--- config.mk ---
export PLATFORM = asap7
export DESIGN_NAME = fetch_sequencer
export DESIGN_NICKNAME = d
export VERILOG_FILES = /design/src/rtl/fetch_sequencer.sv
export SDC_FILE = /design/constraint.sdc
export NUM_CORES = 1
export LEC_CHECK = 0
export ABC_CLOCK_PERIOD_IN_PS = 580
export BUFFER_PORTS_ARGS = -buffer_cell BUFx2_ASAP7_75t_R
export CELL_PAD_IN_SITES_DETAIL_PLACEMENT = 1
export CELL_PAD_IN_SITES_GLOBAL_PLACEMENT = 2
export CORE_ASPECT_RATIO = 0.5
export CORE_UTILIZATION = 33
export CORNER = TC
export CTS_CLUSTER_SIZE = 12
export DETAILED_ROUTE_END_ITERATION = 12
export PLACE_DENSITY = 0.85
export SLEW_MARGIN = 40
export SYNTH_ARGS = -nofsm -noshare
export SYNTH_HDL_FRONTEND = slang
export SYNTH_SLANG_ARGS = --single-unit
--- constraint.sdc ---
# times in ps, capacitances in fF
create_clock -name Clock_i -period 580 [get_ports Clock_i]
set_input_delay 0 -clock Clock_i [delete_from_list [all_inputs] [get_ports Clock_i]]
set_output_delay 0 -clock Clock_i [all_outputs]
set_load 1 [all_outputs]
--- src/rtl/fetch_sequencer.sv ---
// fetch_sequencer
//   Instruction-fetch controller for a multi-cycle instruction memory.
//   Owns the PC, runs the imem req/ack handshake, holds one fetched
//   instruction for the decoder, resolves the next PC from the
//   branch/jump/jal/jr controls and issues the $31 link write for jal.
//
// Build option:
//   BRANCH_DELAY_SLOT_EN - when defined, taken redirects are deferred by one
//   instruction (delay slot) through a pending-target register and the jal
//   link value becomes PC+8. When undefined, redirects are immediate and the
//   link value is PC+4.
//
// Ports:
//   Clock_i       system clock, rising edge
//   Reset_i       asynchronous reset, active low
//   imem_req_o    fetch request, held until imem_ack_i
//   imem_addr_o   fetch byte address (PC)
//   imem_ack_i    memory returns imem_rdata_i this cycle
//   imem_rdata_i  instruction word
//   stall_i       downstream hold; the latched instruction is not consumed
//   Branch_i, Zero_i, br_offset_i   beq-type redirect, signed word offset
//   Jump_i, Jal_i, jtarget_i        j / jal with 26-bit index
//   Jr_i, reg31_i                   jr $31 and the current $31 value
//   Inst_o        latched instruction
//   inst_valid_o  Inst_o holds an unconsumed instruction
//   w_reg31_o     link value (holds after the write)
//   w_reg31_we_o  one-cycle write strobe for $31
//   err_o         sticky fetch timeout
module fetch_sequencer #(
  parameter logic [31:0] RESET_PC = 32'h0000_0000,
  parameter int unsigned MAX_WAIT = 15
) (
  input  logic        Clock_i,
  input  logic        Reset_i,
  output logic        imem_req_o,
  output logic [31:0] imem_addr_o,
  input  logic        imem_ack_i,
  input  logic [31:0] imem_rdata_i,
  input  logic        stall_i,
  input  logic        Branch_i,
  input  logic        Zero_i,
  input  logic [15:0] br_offset_i,
  input  logic        Jump_i,
  input  logic        Jal_i,
  input  logic        Jr_i,
  input  logic [25:0] jtarget_i,
  input  logic [31:0] reg31_i,
  output logic [31:0] Inst_o,
  output logic        inst_valid_o,
  output logic [31:0] w_reg31_o,
  output logic        w_reg31_we_o,
  output logic        err_o
);

  // state      | meaning
  // FETCH_PREP | one cycle; registers imem_req/imem_addr for the fetch
  // FETCH      | request outstanding, waiting for ack or timeout
  // EXEC       | instruction presented; consumed (and PC updated) when !stall
  // HALT       | fetch timed out; parked until reset
  localparam logic [1:0] ST_FETCH_PREP = 2'd0;
  localparam logic [1:0] ST_FETCH      = 2'd1;
  localparam logic [1:0] ST_EXEC       = 2'd2;
  localparam logic [1:0] ST_HALT       = 2'd3;

  localparam logic [3:0] WAIT_LAST = MAX_WAIT[3:0];

  logic [1:0]  state_q, state_d;
  logic [31:0] pc_q, pc_d;
  logic [3:0]  wait_cnt_q, wait_cnt_d;
  logic        req_q, req_d;
  logic [31:0] addr_q, addr_d;
  logic [31:0] inst_q, inst_d;
  logic        valid_q, valid_d;
  logic [31:0] link_q, link_d;
  logic        link_we_q, link_we_d;
  logic        err_q, err_d;

`ifdef BRANCH_DELAY_SLOT_EN
  logic        pend_q, pend_d;
  logic [31:0] pend_tgt_q, pend_tgt_d;
`endif

  logic [31:0] pc4;
  logic [31:0] br_tgt;
  logic [31:0] redirect_tgt;
  logic        redirect;
  logic        jal_link;
  logic [3:0]  wait_inc;

  // All PC arithmetic is plain 32-bit, so it wraps modulo 2^32.
  assign pc4      = pc_q + 32'd4;
  assign br_tgt   = pc4 + {{14{br_offset_i[15]}}, br_offset_i, 2'b00};
  assign jal_link = Jal_i & ~Jr_i;
  assign wait_inc = wait_cnt_q + 4'd1;

  // Redirect priority: jr > jal/j > taken branch.
  always_comb begin
    redirect     = 1'b1;
    redirect_tgt = pc4;
    if (Jr_i) begin
      redirect_tgt = reg31_i & 32'hFFFF_FFFC;
    end else if (Jal_i | Jump_i) begin
      redirect_tgt = {pc4[31:28], jtarget_i, 2'b00};
    end else if (Branch_i & Zero_i) begin
      redirect_tgt = br_tgt;
    end else begin
      redirect = 1'b0;
    end
  end

  always_comb begin
    state_d    = state_q;
    pc_d       = pc_q;
    wait_cnt_d = wait_cnt_q;
    req_d      = req_q;
    addr_d     = addr_q;
    inst_d     = inst_q;
    valid_d    = valid_q;
    link_d     = link_q;
    link_we_d  = 1'b0;
    err_d      = err_q;
`ifdef BRANCH_DELAY_SLOT_EN
    pend_d     = pend_q;
    pend_tgt_d = pend_tgt_q;
`endif

    case (state_q)
      ST_FETCH_PREP: begin
        req_d      = 1'b1;
        addr_d     = pc_q;
        wait_cnt_d = 4'd0;
        state_d    = ST_FETCH;
      end
      ST_FETCH: begin
        if (imem_ack_i) begin
          inst_d     = imem_rdata_i;
          valid_d    = 1'b1;
          req_d      = 1'b0;
          wait_cnt_d = 4'd0;
          state_d    = ST_EXEC;
        end else if (wait_inc == WAIT_LAST) begin
          // This was the last allowed FETCH cycle without an ack.
          err_d      = 1'b1;
          req_d      = 1'b0;
          wait_cnt_d = wait_inc;
          state_d    = ST_HALT;
        end else begin
          wait_cnt_d = wait_inc;
        end
      end
      ST_EXEC: begin
        if (!stall_i) begin
          valid_d = 1'b0;
          state_d = ST_FETCH_PREP;
`ifdef BRANCH_DELAY_SLOT_EN
          if (pend_q) begin
            // Delay-slot instruction just retired; its controls are ignored.
            pc_d   = pend_tgt_q;
            pend_d = 1'b0;
          end else begin
            pc_d = pc4;
            if (redirect) begin
              pend_d     = 1'b1;
              pend_tgt_d = redirect_tgt;
            end
            if (jal_link) begin
              link_d    = pc4 + 32'd4;
              link_we_d = 1'b1;
            end
          end
`else
          pc_d = redirect ? redirect_tgt : pc4;
          if (jal_link) begin
            link_d    = pc4;
            link_we_d = 1'b1;
          end
`endif
        end
      end
      default: begin
        req_d   = 1'b0;
        valid_d = 1'b0;
        err_d   = 1'b1;
      end
    endcase
  end

  always_ff @(posedge Clock_i or negedge Reset_i) begin
    if (!Reset_i) begin
      state_q    <= ST_FETCH_PREP;
      pc_q       <= RESET_PC;
      wait_cnt_q <= 4'd0;
      req_q      <= 1'b0;
      addr_q     <= 32'd0;
      inst_q     <= 32'd0;
      valid_q    <= 1'b0;
      link_q     <= 32'd0;
      link_we_q  <= 1'b0;
      err_q      <= 1'b0;
    end else begin
      state_q    <= state_d;
      pc_q       <= pc_d;
      wait_cnt_q <= wait_cnt_d;
      req_q      <= req_d;
      addr_q     <= addr_d;
      inst_q     <= inst_d;
      valid_q    <= valid_d;
      link_q     <= link_d;
      link_we_q  <= link_we_d;
      err_q      <= err_d;
    end
  end

`ifdef BRANCH_DELAY_SLOT_EN
  always_ff @(posedge Clock_i or negedge Reset_i) begin
    if (!Reset_i) begin
      pend_q     <= 1'b0;
      pend_tgt_q <= 32'd0;
    end else begin
      pend_q     <= pend_d;
      pend_tgt_q <= pend_tgt_d;
    end
  end
`endif

  assign imem_req_o   = req_q;
  assign imem_addr_o  = addr_q;
  assign Inst_o       = inst_q;
  assign inst_valid_o = valid_q;
  assign w_reg31_o    = link_q;
  assign w_reg31_we_o = link_we_q;
  assign err_o        = err_q;

endmodule

==> results of run 1 <==
power by group:
| part | leakage [nW] | total (W) | internal, W | switching (W) |
|---|---|---|---|---|
| clock network | 10.9 | 0.000378 | 0.000215 | 0.000163 |
| registers | 22.5 | 0.000188 | 0.000186 | 0.00000198 |
| logic | 144 | 0.000139 | 0.0000712 | 0.0000681 |
repair_timing:
action,4_1_cts,5_1_grt
hold endpoints to repair,146,1
setup endpoints to repair,2,12
pin swaps,0,13
hold buffers,269,1
setup buffers,0,16
registers in the layout, indices dropped and copies added (netlist names):
| name | cells |
|---|---|
| w_reg31_we_o | 1 |
| inst_valid_o | 1 |
| w_reg31_o | 30 |
| imem_req_o | 1 |
| wait_cnt_q | 4 |
| pc_q | 30 |
| state_q | 2 |
| err_o | 1 |
| Inst_o | 32 |
| imem_addr_o | 30 |
critical path, stage by stage (launching register included):
cell and delay (ps):
DFFASRHQNx1 80, OR4x2 64, OR3x2 52, OR3x2 47, OR4x2 58, AND2x4 30
OR3x1 38, OR5x1 50, AO21x1 23, AO21x1 22, XOR2x2 29, OA21x2 26
OAI22x1 12
area by class of cell:
type | instances | share of cell area
Clock buffer | 17 | 0.0269
Clock inverter | 15 | 0.0162
Inverter | 142 | 0.0314
Multi-Input combinational cell | 770 | 0.420
Sequential cell | 132 | 0.253
Tap cell | 136 | 0.0201
Tie cell | 136 | 0.0301
Timing Repair Buffer | 530 | 0.202
cell families (layout without fill, tap and decap cells):
logic type,after synthesis,after routing,share of synthesized area
and+or+nand+nor,367,367,0.233
AOI/OAI and AO/OA,331,331,0.258
buffers and inverters,216,704,0.0855
xor gates and xnor gates,65,65,0.0719
DFF,132,132,0.344
adders and majority gates,7,7,0.00731
other,2,136,0.000601
metrics by stage:
step           total power, W  setup TNS (ps)
6_report             0.000705               0
3_3_place_gp         0.000302               0
4_1_cts              0.000705               0
3_5_place_dp         0.000303               0
2_1_floorplan        0.000273               0
5_1_grt              0.000725           -3.14
path summary, 6_finish.rpt:
check / endpoint / slack (ps) / depth (start not counted)
worst min-delay path: state_q[1]$_DFFE_PN0P_ / -3 / 5
worst min register to register: imem_req_o$_DFFE_PN0P_ / 57 / 1
worst max register to register: pc_q[29]$_DFFE_PN0P_ / 14 / 12
max in group asynchronous: w_reg31_o[25]$_DFFE_PN0P_ / 500 / 6
worst max-delay path: pc_q[29]$_DFFE_PN0P_ / 14 / 12
min in group Clock_i: err_o$_DFFE_PN0P_ / 3 / 6
metal layers:
layer  part of all wire  routed length (um)  GRT usage
M7                    0                   0          0
M3                 0.55                2570      0.244
M6                    0                   0          0
M5                0.038                 179     0.0292
M4                0.067                 313     0.0193
M2                 0.34                1590      0.210
cell usage in the layout, fill, tap and decap left out, types with 29 or more instances in the layout:
master	instances
OR3x1	37
INVx1	142
BUFx3	48
NOR2x1	67
NAND2x1	66
AND3x1	59
AOI21x1	29
DFFASRHQNx1	132
XNOR2x2	46
OA211x2	30
AND2x2	50
OA21x2	56
AO21x1	127
TIEHIx1	132
BUFx2	476
==> results.txt, run 1 <==
final weighted congestion of routability-driven global placement = 0.592
maximum clock path buffer count = 2
Post-Layout Inst Area = 198 um2
final hold violations = 2
Critical Setup Path Class = reg2reg
layout net count = 1846
post-route minimum period = 566 ps
Worst Path Max Fanout = 7
Die Footprint = 534 um2
Via Count = 13400
CTS tree = done
cell type with the highest aggregate area in the netlist = DFFASRHQNx1
element type at the critical path start = flop
most used flip-flop cell after synthesis = DFFASRHQNx1
via count of the first global-routing pass = 13200
number of cell rows = 54
Iteration-0 DRC Markers = 229
total of warnings raised by yosys = 1
final slew viol count = 0
Crit path required time = 632 ps
antenna cells = 0
nature of the critical path endpoint = flop
Reg-to-Reg Start = pc_q[3]$_DFFE_PN0P_
sequential share of the synthesized area = 0.344
Worst Hold Margin = -3.08 ps
post-synthesis instance total = 1120
critical path launch point = pc_q[3]$_DFFE_PN0P_
power density over the cells = 3570 nW/um2
area after detailed placement = 168 um2
Post-synth top cells = INVx1, DFFASRHQNx1, AO21x1, NOR2x1, NAND2x1
Clock Sink Count = 132
DP Cell Count = 1560
clock-pin slew on the worst setup and hold paths = 15 ps
number of setup violations in the final report = 0
max-capacitance violation count = 0
x dimension of the die = 31.7 um
max frequency = 1770 MHz
overflow left after global routing = 0
Seq. cell area = 50.0 um2
count of distinct cell types in the synthesized netlist = 52
slew at the pin with the worst max-slew slack = 191 ps
effective utilization at floorplan = 0.337
violated checks = hold timing
fill cell total of the finished layout = 2980
count of pins on the block boundary = 215
Num CTS Buffers = 17
Mapped Area = 146 um2
global routing usage summed across all routing layers = 0.105
first-pass GRT wire length = 7050 um
top cell type's share of synthesized area = 0.344
number of vias per cell after detailed routing = 7.13
WL per Instance = 2.48 um
leading cell type by number of instances after synthesis = INVx1
post-placement worst setup slack = 1.93 ps
outcome = finished with violations
multi-input gate area in the final layout = 83.1 um2
Root Buffer = BUFx8
final worst-path cycle share = 0.977
antenna viol nets, final = 0
final wirelength = 4650 um
largest net degree at the start of global routing = 72
quantity of I/O buffers inserted on ports = 208
share of async-settable or async-resettable flops after synthesis = 1.00
Detail Placement HPWL = 3210 um
vertical die dimension = 16.8 um
main area contributors after synthesis = DFFASRHQNx1, AO21x1, XNOR2x2
skew final = 8.48 ps
largest vdd supply drop = 2.62 mV
mean instance size in the synthesized netlist = 0.130 um2
final cell count without fillers = 1878
slack of the critical path = 13.6 ps
relative slew slack = 0.402
Finished Core Util = 0.457
number of detailed-routing iterations run before antenna repair = 4
Synth Register Bits = 132
share of final-layout standard cells stronger than drive strength 1 = 0.476
leakage dissipation = 177 nW
deepest level of the CTS H-tree = 4
Hold Path Class = in2async
arrival time of data at the critical path endpoint = 619 ps
residual DRC count = 0
insertion delay to the later sink of the worst-skew pair = 82 ps
layout-stage area growth over the synthesis result = 35.7%
floorplan core area = 432 um2
(Power assumes the default switching activity.)
==> run 2, diff against run 1 <==
- BUFFER_PORTS_ARGS: -buffer_cell BUFx2_ASAP7_75t_R -> -buffer_cell BUFx4_ASAP7_75t_R
- TNS_END_PERCENT: not set -> 5
==> results.txt, run 2 (synthesized netlist as in run 1, its figures left out) <==
outcome = finished, final reports clean
antenna cells = 0
relative slew slack = 0.524
number of detailed-routing iterations run before antenna repair = 4
delay of the slowest critical-path stage = 73 ps
fill cell total of the finished layout = 2951
insertion delay to the later sink of the worst-skew pair = 83 ps
max frequency = 1760 MHz
Combinational Power Share = 0.197
final worst-path cycle share = 0.980
Clock Sink Count = 132
Detail Placement HPWL = 3210 um
effective utilization at floorplan = 0.337
largest delay contributor family on the critical path = simple AND/OR/NAND/NOR gates
share of final-layout standard cells stronger than drive strength 1 = 0.464
leakage dissipation = 189 nW
Die Footprint = 534 um2
arrival time of data at the critical path endpoint = 620 ps
startpoint of the lowest-slack hold path = jtarget_i[7]
global routing usage summed across all routing layers = 0.102
Iteration-0 DRC Markers = 329
Via Count = 12900
x dimension of the die = 31.7 um
Seq. cell area = 50.0 um2
sequential group share of total power = 0.260
overflow left after global routing = 0
Worst Path Max Fanout = 8
final slew viol count = 0
post-route minimum period = 568 ps
Net Sw Frac = 0.333
first-pass GRT wire length = 6880 um
residual DRC count = 0
number of vias per cell after detailed routing = 7.04
count of pins on the block boundary = 215
layout-stage area growth over the synthesis result = 38.0%
post-layout power = 0.000722 W
Clk network pwr share = 0.542
instance count on the critical path = 12
Routed M3 length = 2490 um
maximum clock path buffer count = 2
Reg-to-Reg Start = pc_q[5]$_DFFE_PN0P_
minimum setup slack among reg-to-reg paths = 12 ps
number of setup violations in the final report = 0
M4 routed wirelength = 283 um
CTS tree = done
element type at the critical path start = flop
number of cell rows = 54
nature of the critical path endpoint = flop
Critical Setup Path Class = reg2reg
Hold Path Class = in2reg
max-capacitance violation count = 0
leading cell types in the layout, fill and taps excluded = BUFx2, BUFx4, INVx1, DFFASRHQNx1, TIEHIx1
list of cells traversed by the critical path = OR4x2, OR3x2, OR3x1, OR4x2, AND2x4, OR3x1, OR5x1, AO21x1, AO21x1, XOR2x2, OA21x2, OAI22x1
worst hold stages = 6
Num CTS Buffers = 17
largest net degree at the start of global routing = 77
Worst Hold Margin = 6.20 ps
switching power = 0.000241 W
skew final = 9.33 ps
cells on worst reg2reg path = 12
antenna viol nets, final = 0
leading cell type in the layout, fill and taps excluded = BUFx2
M2 routed wirelength after detailed routing = 1550 um
final hold violations = 0
unrepaired setup endpoints after global routing = yes
vertical die dimension = 16.8 um
multi-input gate area in the final layout = 83.1 um2
Root Buffer = BUFx8
clock-pin slew on the worst setup and hold paths = 15 ps
cell with the biggest individual delay on the critical path = DFFASRHQNx1
floorplan core area = 432 um2
WL per Instance = 2.46 um
internal power = 0.000481 W
final wirelength = 4530 um
power density over the cells = 3590 nW/um2
via count of the first global-routing pass = 12900
Crit path required time = 631 ps
final weighted congestion of routability-driven global placement = 0.588
FF-to-FF End = pc_q[29]$_DFFE_PN0P_
flip-flop count of the largest register, all copies and words added = 32
quantity of I/O buffers inserted on ports = 208
Bufs and invs on worst path = 0
slew at the pin with the worst max-slew slack = 152 ps
layout net count = 1806
deepest level of the CTS H-tree = 4
largest vdd supply drop = 2.44 mV
endpoint with the worst hold slack = pc_q[9]$_DFFE_PN0P_
==> run 2: cell types whose count changed in the layout (fill, tap and decap cells not counted), sizes merged <==
cell and delta:
BUF -40
==> run 2: worst reg2reg max path, stage delays in order (launching register included) <==
cell         delay (ps)
DFFASRHQNx1          73
OR4x2                69
OR3x2                51
OR3x1                49
OR4x2                63
AND2x4               30
OR3x1                41
OR5x1                51
AO21x1               23
AO21x1               22
XOR2x2               29
OA21x2               26
OAI22x1              13
==> run 2: cell type report <==
type,instances,area share
Timing Repair Buffer,490,0.213
Multi-Input combinational cell,770,0.414
Clock buffer,17,0.0264
Tie cell,136,0.0296
Clock inverter,15,0.0170
Inverter,142,0.0309
Tap cell,136,0.0198
Sequential cell,132,0.249
==> run 2: metal layers <==
layer | vias to the layer above | track usage | part of all wire
M3 | 656 | 0.237 | 0.55
M5 | 0 | 0.0339 | 0.046
M1 | 4818 | - | -
M4 | 211 | 0.0202 | 0.062
M6 | 0 | 0 | 0
M7 | - | 0 | 0
M2 | 7250 | 0.201 | 0.34
==> run 2: worst max path at each step <==
stage	startpoint	to	slack (ps)
finish	pc_q[5]$_DFFE_PN0P_	pc_q[29]$_DFFE_PN0P_	12
global route	pc_q[4]$_DFFE_PN0P_	pc_q[23]$_DFFE_PN0P_	-1
CTS	pc_q[4]$_DFFE_PN0P_	pc_q[24]$_DFFE_PN0P_	2
detailed placement	pc_q[4]$_DFFE_PN0P_	pc_q[24]$_DFFE_PN0P_	9
global placement	pc_q[4]$_DFFE_PN0P_	pc_q[24]$_DFFE_PN0P_	18
floorplan	pc_q[4]$_DFFE_PN0P_	pc_q[29]$_DFFE_PN0P_	12
==> run 2: what timing repair did <==
action	CTS	global route
endpoints found under the setup margin	0	11
hold buffers	242	0
setup buffers	0	4
endpoints found under the hold margin	145	0
==> run 2: stage by stage <==
step	std cells	instance area (um2)	TNS (ps)	utilization	setup WS, ps
floorplan	1254	151	0	-	12.5
global placement	1560	174	0	0.402	17.6
detailed placement	1560	174	0	0.402	8.61
CTS	1834	200	0	0.463	2.15
global route	1838	201	-3.02	0.464	-1.41
finish	1838	201	0	0.464	11.5
==> run 2: power by group through the flow <==
stage	Clock, W	Sequential [W]	Combinational (W)
after floorplan	0	0.000192	0.0000812
after global placement	0	0.000192	0.000117
after detailed placement	0	0.000192	0.000118
after CTS	0.000394	0.000188	0.000140
after global routing	0.000404	0.000188	0.000148
final	0.000391	0.000188	0.000142
==> run 3, diff against run 2 <==
- SETUP_SLACK_MARGIN: not set -> 15.0
==> results.txt, run 3 (synthesized netlist as in run 1, its figures left out) <==
outcome = finished, final reports clean
Critical Setup Path Class = reg2reg
power density over the cells = 3480 nW/um2
layout net count = 1811
Crit path required time = 634 ps
final hold violations = 0
Num CTS Buffers = 17
Detail Placement HPWL = 3180 um
Worst Path Max Fanout = 6
element type at the critical path start = flop
nature of the critical path endpoint = flop
Highest Signal Layer = M7
number of cell rows = 54
residual DRC count = 0
Iteration-0 DRC Markers = 293
vertical die dimension = 16.8 um
largest net degree at the start of global routing = 81
flip-flop count of the largest register, all copies and words added = 32
quantity of I/O buffers inserted on ports = 208
overflow left after global routing = 0
WL per Instance = 2.48 um
leading cell types in the layout, fill and taps excluded = BUFx2, BUFx4, INVx1, DFFASRHQNx1, TIEHIx1
via count of the first global-routing pass = 12800
share of final-layout standard cells stronger than drive strength 1 = 0.466
floorplan core area = 432 um2
post-placement worst setup slack = 10.7 ps
skew final = 7.50 ps
slack of the critical path = 20.2 ps
final worst-path cycle share = 0.965
CTS tree = done
clock-pin slew on the worst setup and hold paths = 13 ps
maximum clock path buffer count = 2
Finished Core Util = 0.464
post-route minimum period = 560 ps
leakage dissipation = 190 nW
Root Buffer = BUFx8
relative slew slack = 0.520
Hold Path Class = in2reg
x dimension of the die = 31.7 um
effective utilization at floorplan = 0.337
M2 routed wirelength after detailed routing = 1590 um
final weighted congestion of routability-driven global placement = 0.594
layout-stage area growth over the synthesis result = 37.9%
antenna viol nets, final = 0
deepest level of the CTS H-tree = 4
first-pass GRT wire length = 6900 um
minimum setup slack among reg-to-reg paths = 20 ps
Via Count = 13000
count of pins on the block boundary = 215
insertion delay to the later sink of the worst-skew pair = 80 ps
number of setup violations in the final report = 0
final wirelength = 4570 um
final slew viol count = 0
leading cell type in the layout, fill and taps excluded = BUFx2
largest vdd supply drop = 2.17 mV
M4 routed wirelength = 291 um
Final TNS setup = 0 ps
post-layout power = 0.000698 W
DP Cell Count = 1563
max-capacitance violation count = 0
global routing usage summed across all routing layers = 0.102
number of vias per cell after detailed routing = 7.06
Clock Sink Count = 132
arrival time of data at the critical path endpoint = 613 ps
final cell count without fillers = 1843
fill cell total of the finished layout = 2903
slew at the pin with the worst max-slew slack = 154 ps
Routed M3 length = 2480 um
Die Footprint = 534 um2
max frequency = 1790 MHz
antenna cells = 0
unrepaired setup endpoints after global routing = yes
number of detailed-routing iterations run before antenna repair = 4
## run 3: cell count changes in the layout (fill, tap and decap cells not counted), moves of 3 or more
cell / change
BUFx3: +7
CKINVDCx10: -5
CKINVDCx5p33: +3
BUFx2: -4
## run 3: critical path: stages (launching register included)
cell and delay [ps]:
DFFASRHQNx1 76, OR4x2 63, OR3x2 51, OR3x2 47, OR4x2 58, AND2x4 30
OR3x1 37, OR5x1 49, AO21x1 23, AO21x1 22, XOR2x2 30, OA21x2 27
OAI22x1 13
## run 3: report_power, final
group	internal (W)	leakage, nW	switching (W)	total, W
logic	0.0000755	157	0.0000672	0.000143
clock network	0.000216	10.5	0.000150	0.000366
registers	0.000186	22.5	0.00000180	0.000188
## run 3: area by class of cell
| cell class | count | area, um2 | area share |
|---|---|---|---|
| multi-input combinational | 770 | 83.2 | 0.415 |
| clock buffer | 19 | 5.55 | 0.0277 |
| clock inverter | 13 | 2.25 | 0.0112 |
| sequential | 132 | 50.0 | 0.249 |
| timing repair buffer | 495 | 43.5 | 0.217 |
| inverter | 142 | 6.21 | 0.0310 |
| tie | 136 | 5.95 | 0.0296 |
| tap | 136 | 3.97 | 0.0198 |
## run 3: worst paths after layout
check	cells after the start	start	to
worst max-delay path	12	pc_q[4]$_DFFE_PN0P_	pc_q[29]$_DFFE_PN0P_
min in group asynchronous	5	Reset_i	err_o$_DFFE_PN0P_
worst min register to register	1	imem_addr_o[17]$_DFFE_PN0P_	imem_addr_o[17]$_DFFE_PN0P_
max in group asynchronous	6	Reset_i	w_reg31_o[29]$_DFFE_PN0P_
worst max register to register	12	pc_q[4]$_DFFE_PN0P_	pc_q[29]$_DFFE_PN0P_
worst min-delay path	5	reg31_i[17]	pc_q[17]$_DFFE_PN0P_
## run 3: layer usage
metal,track usage,vias to the layer above
M3,0.233,722
M7,0,-
M5,0.0332,4
M1,-,4828
M4,0.0222,220
M2,0.205,7239
M6,0,2
## run 3: stage by stage
step	hold WS (ps)	instance area, um2
after CTS	0.322	199
after detailed placement	26.4	174
after floorplan	-21.2	151
final	4.49	201
after global routing	1.15	201
after global placement	22.4	174
## run 3: what timing repair did
action	CTS	global route
endpoints found under the hold margin	137	1
setup buffers	2	7
hold buffers	236	1
cloned	0	0
setup endpoints to repair	5	13
pin swaps	2	9
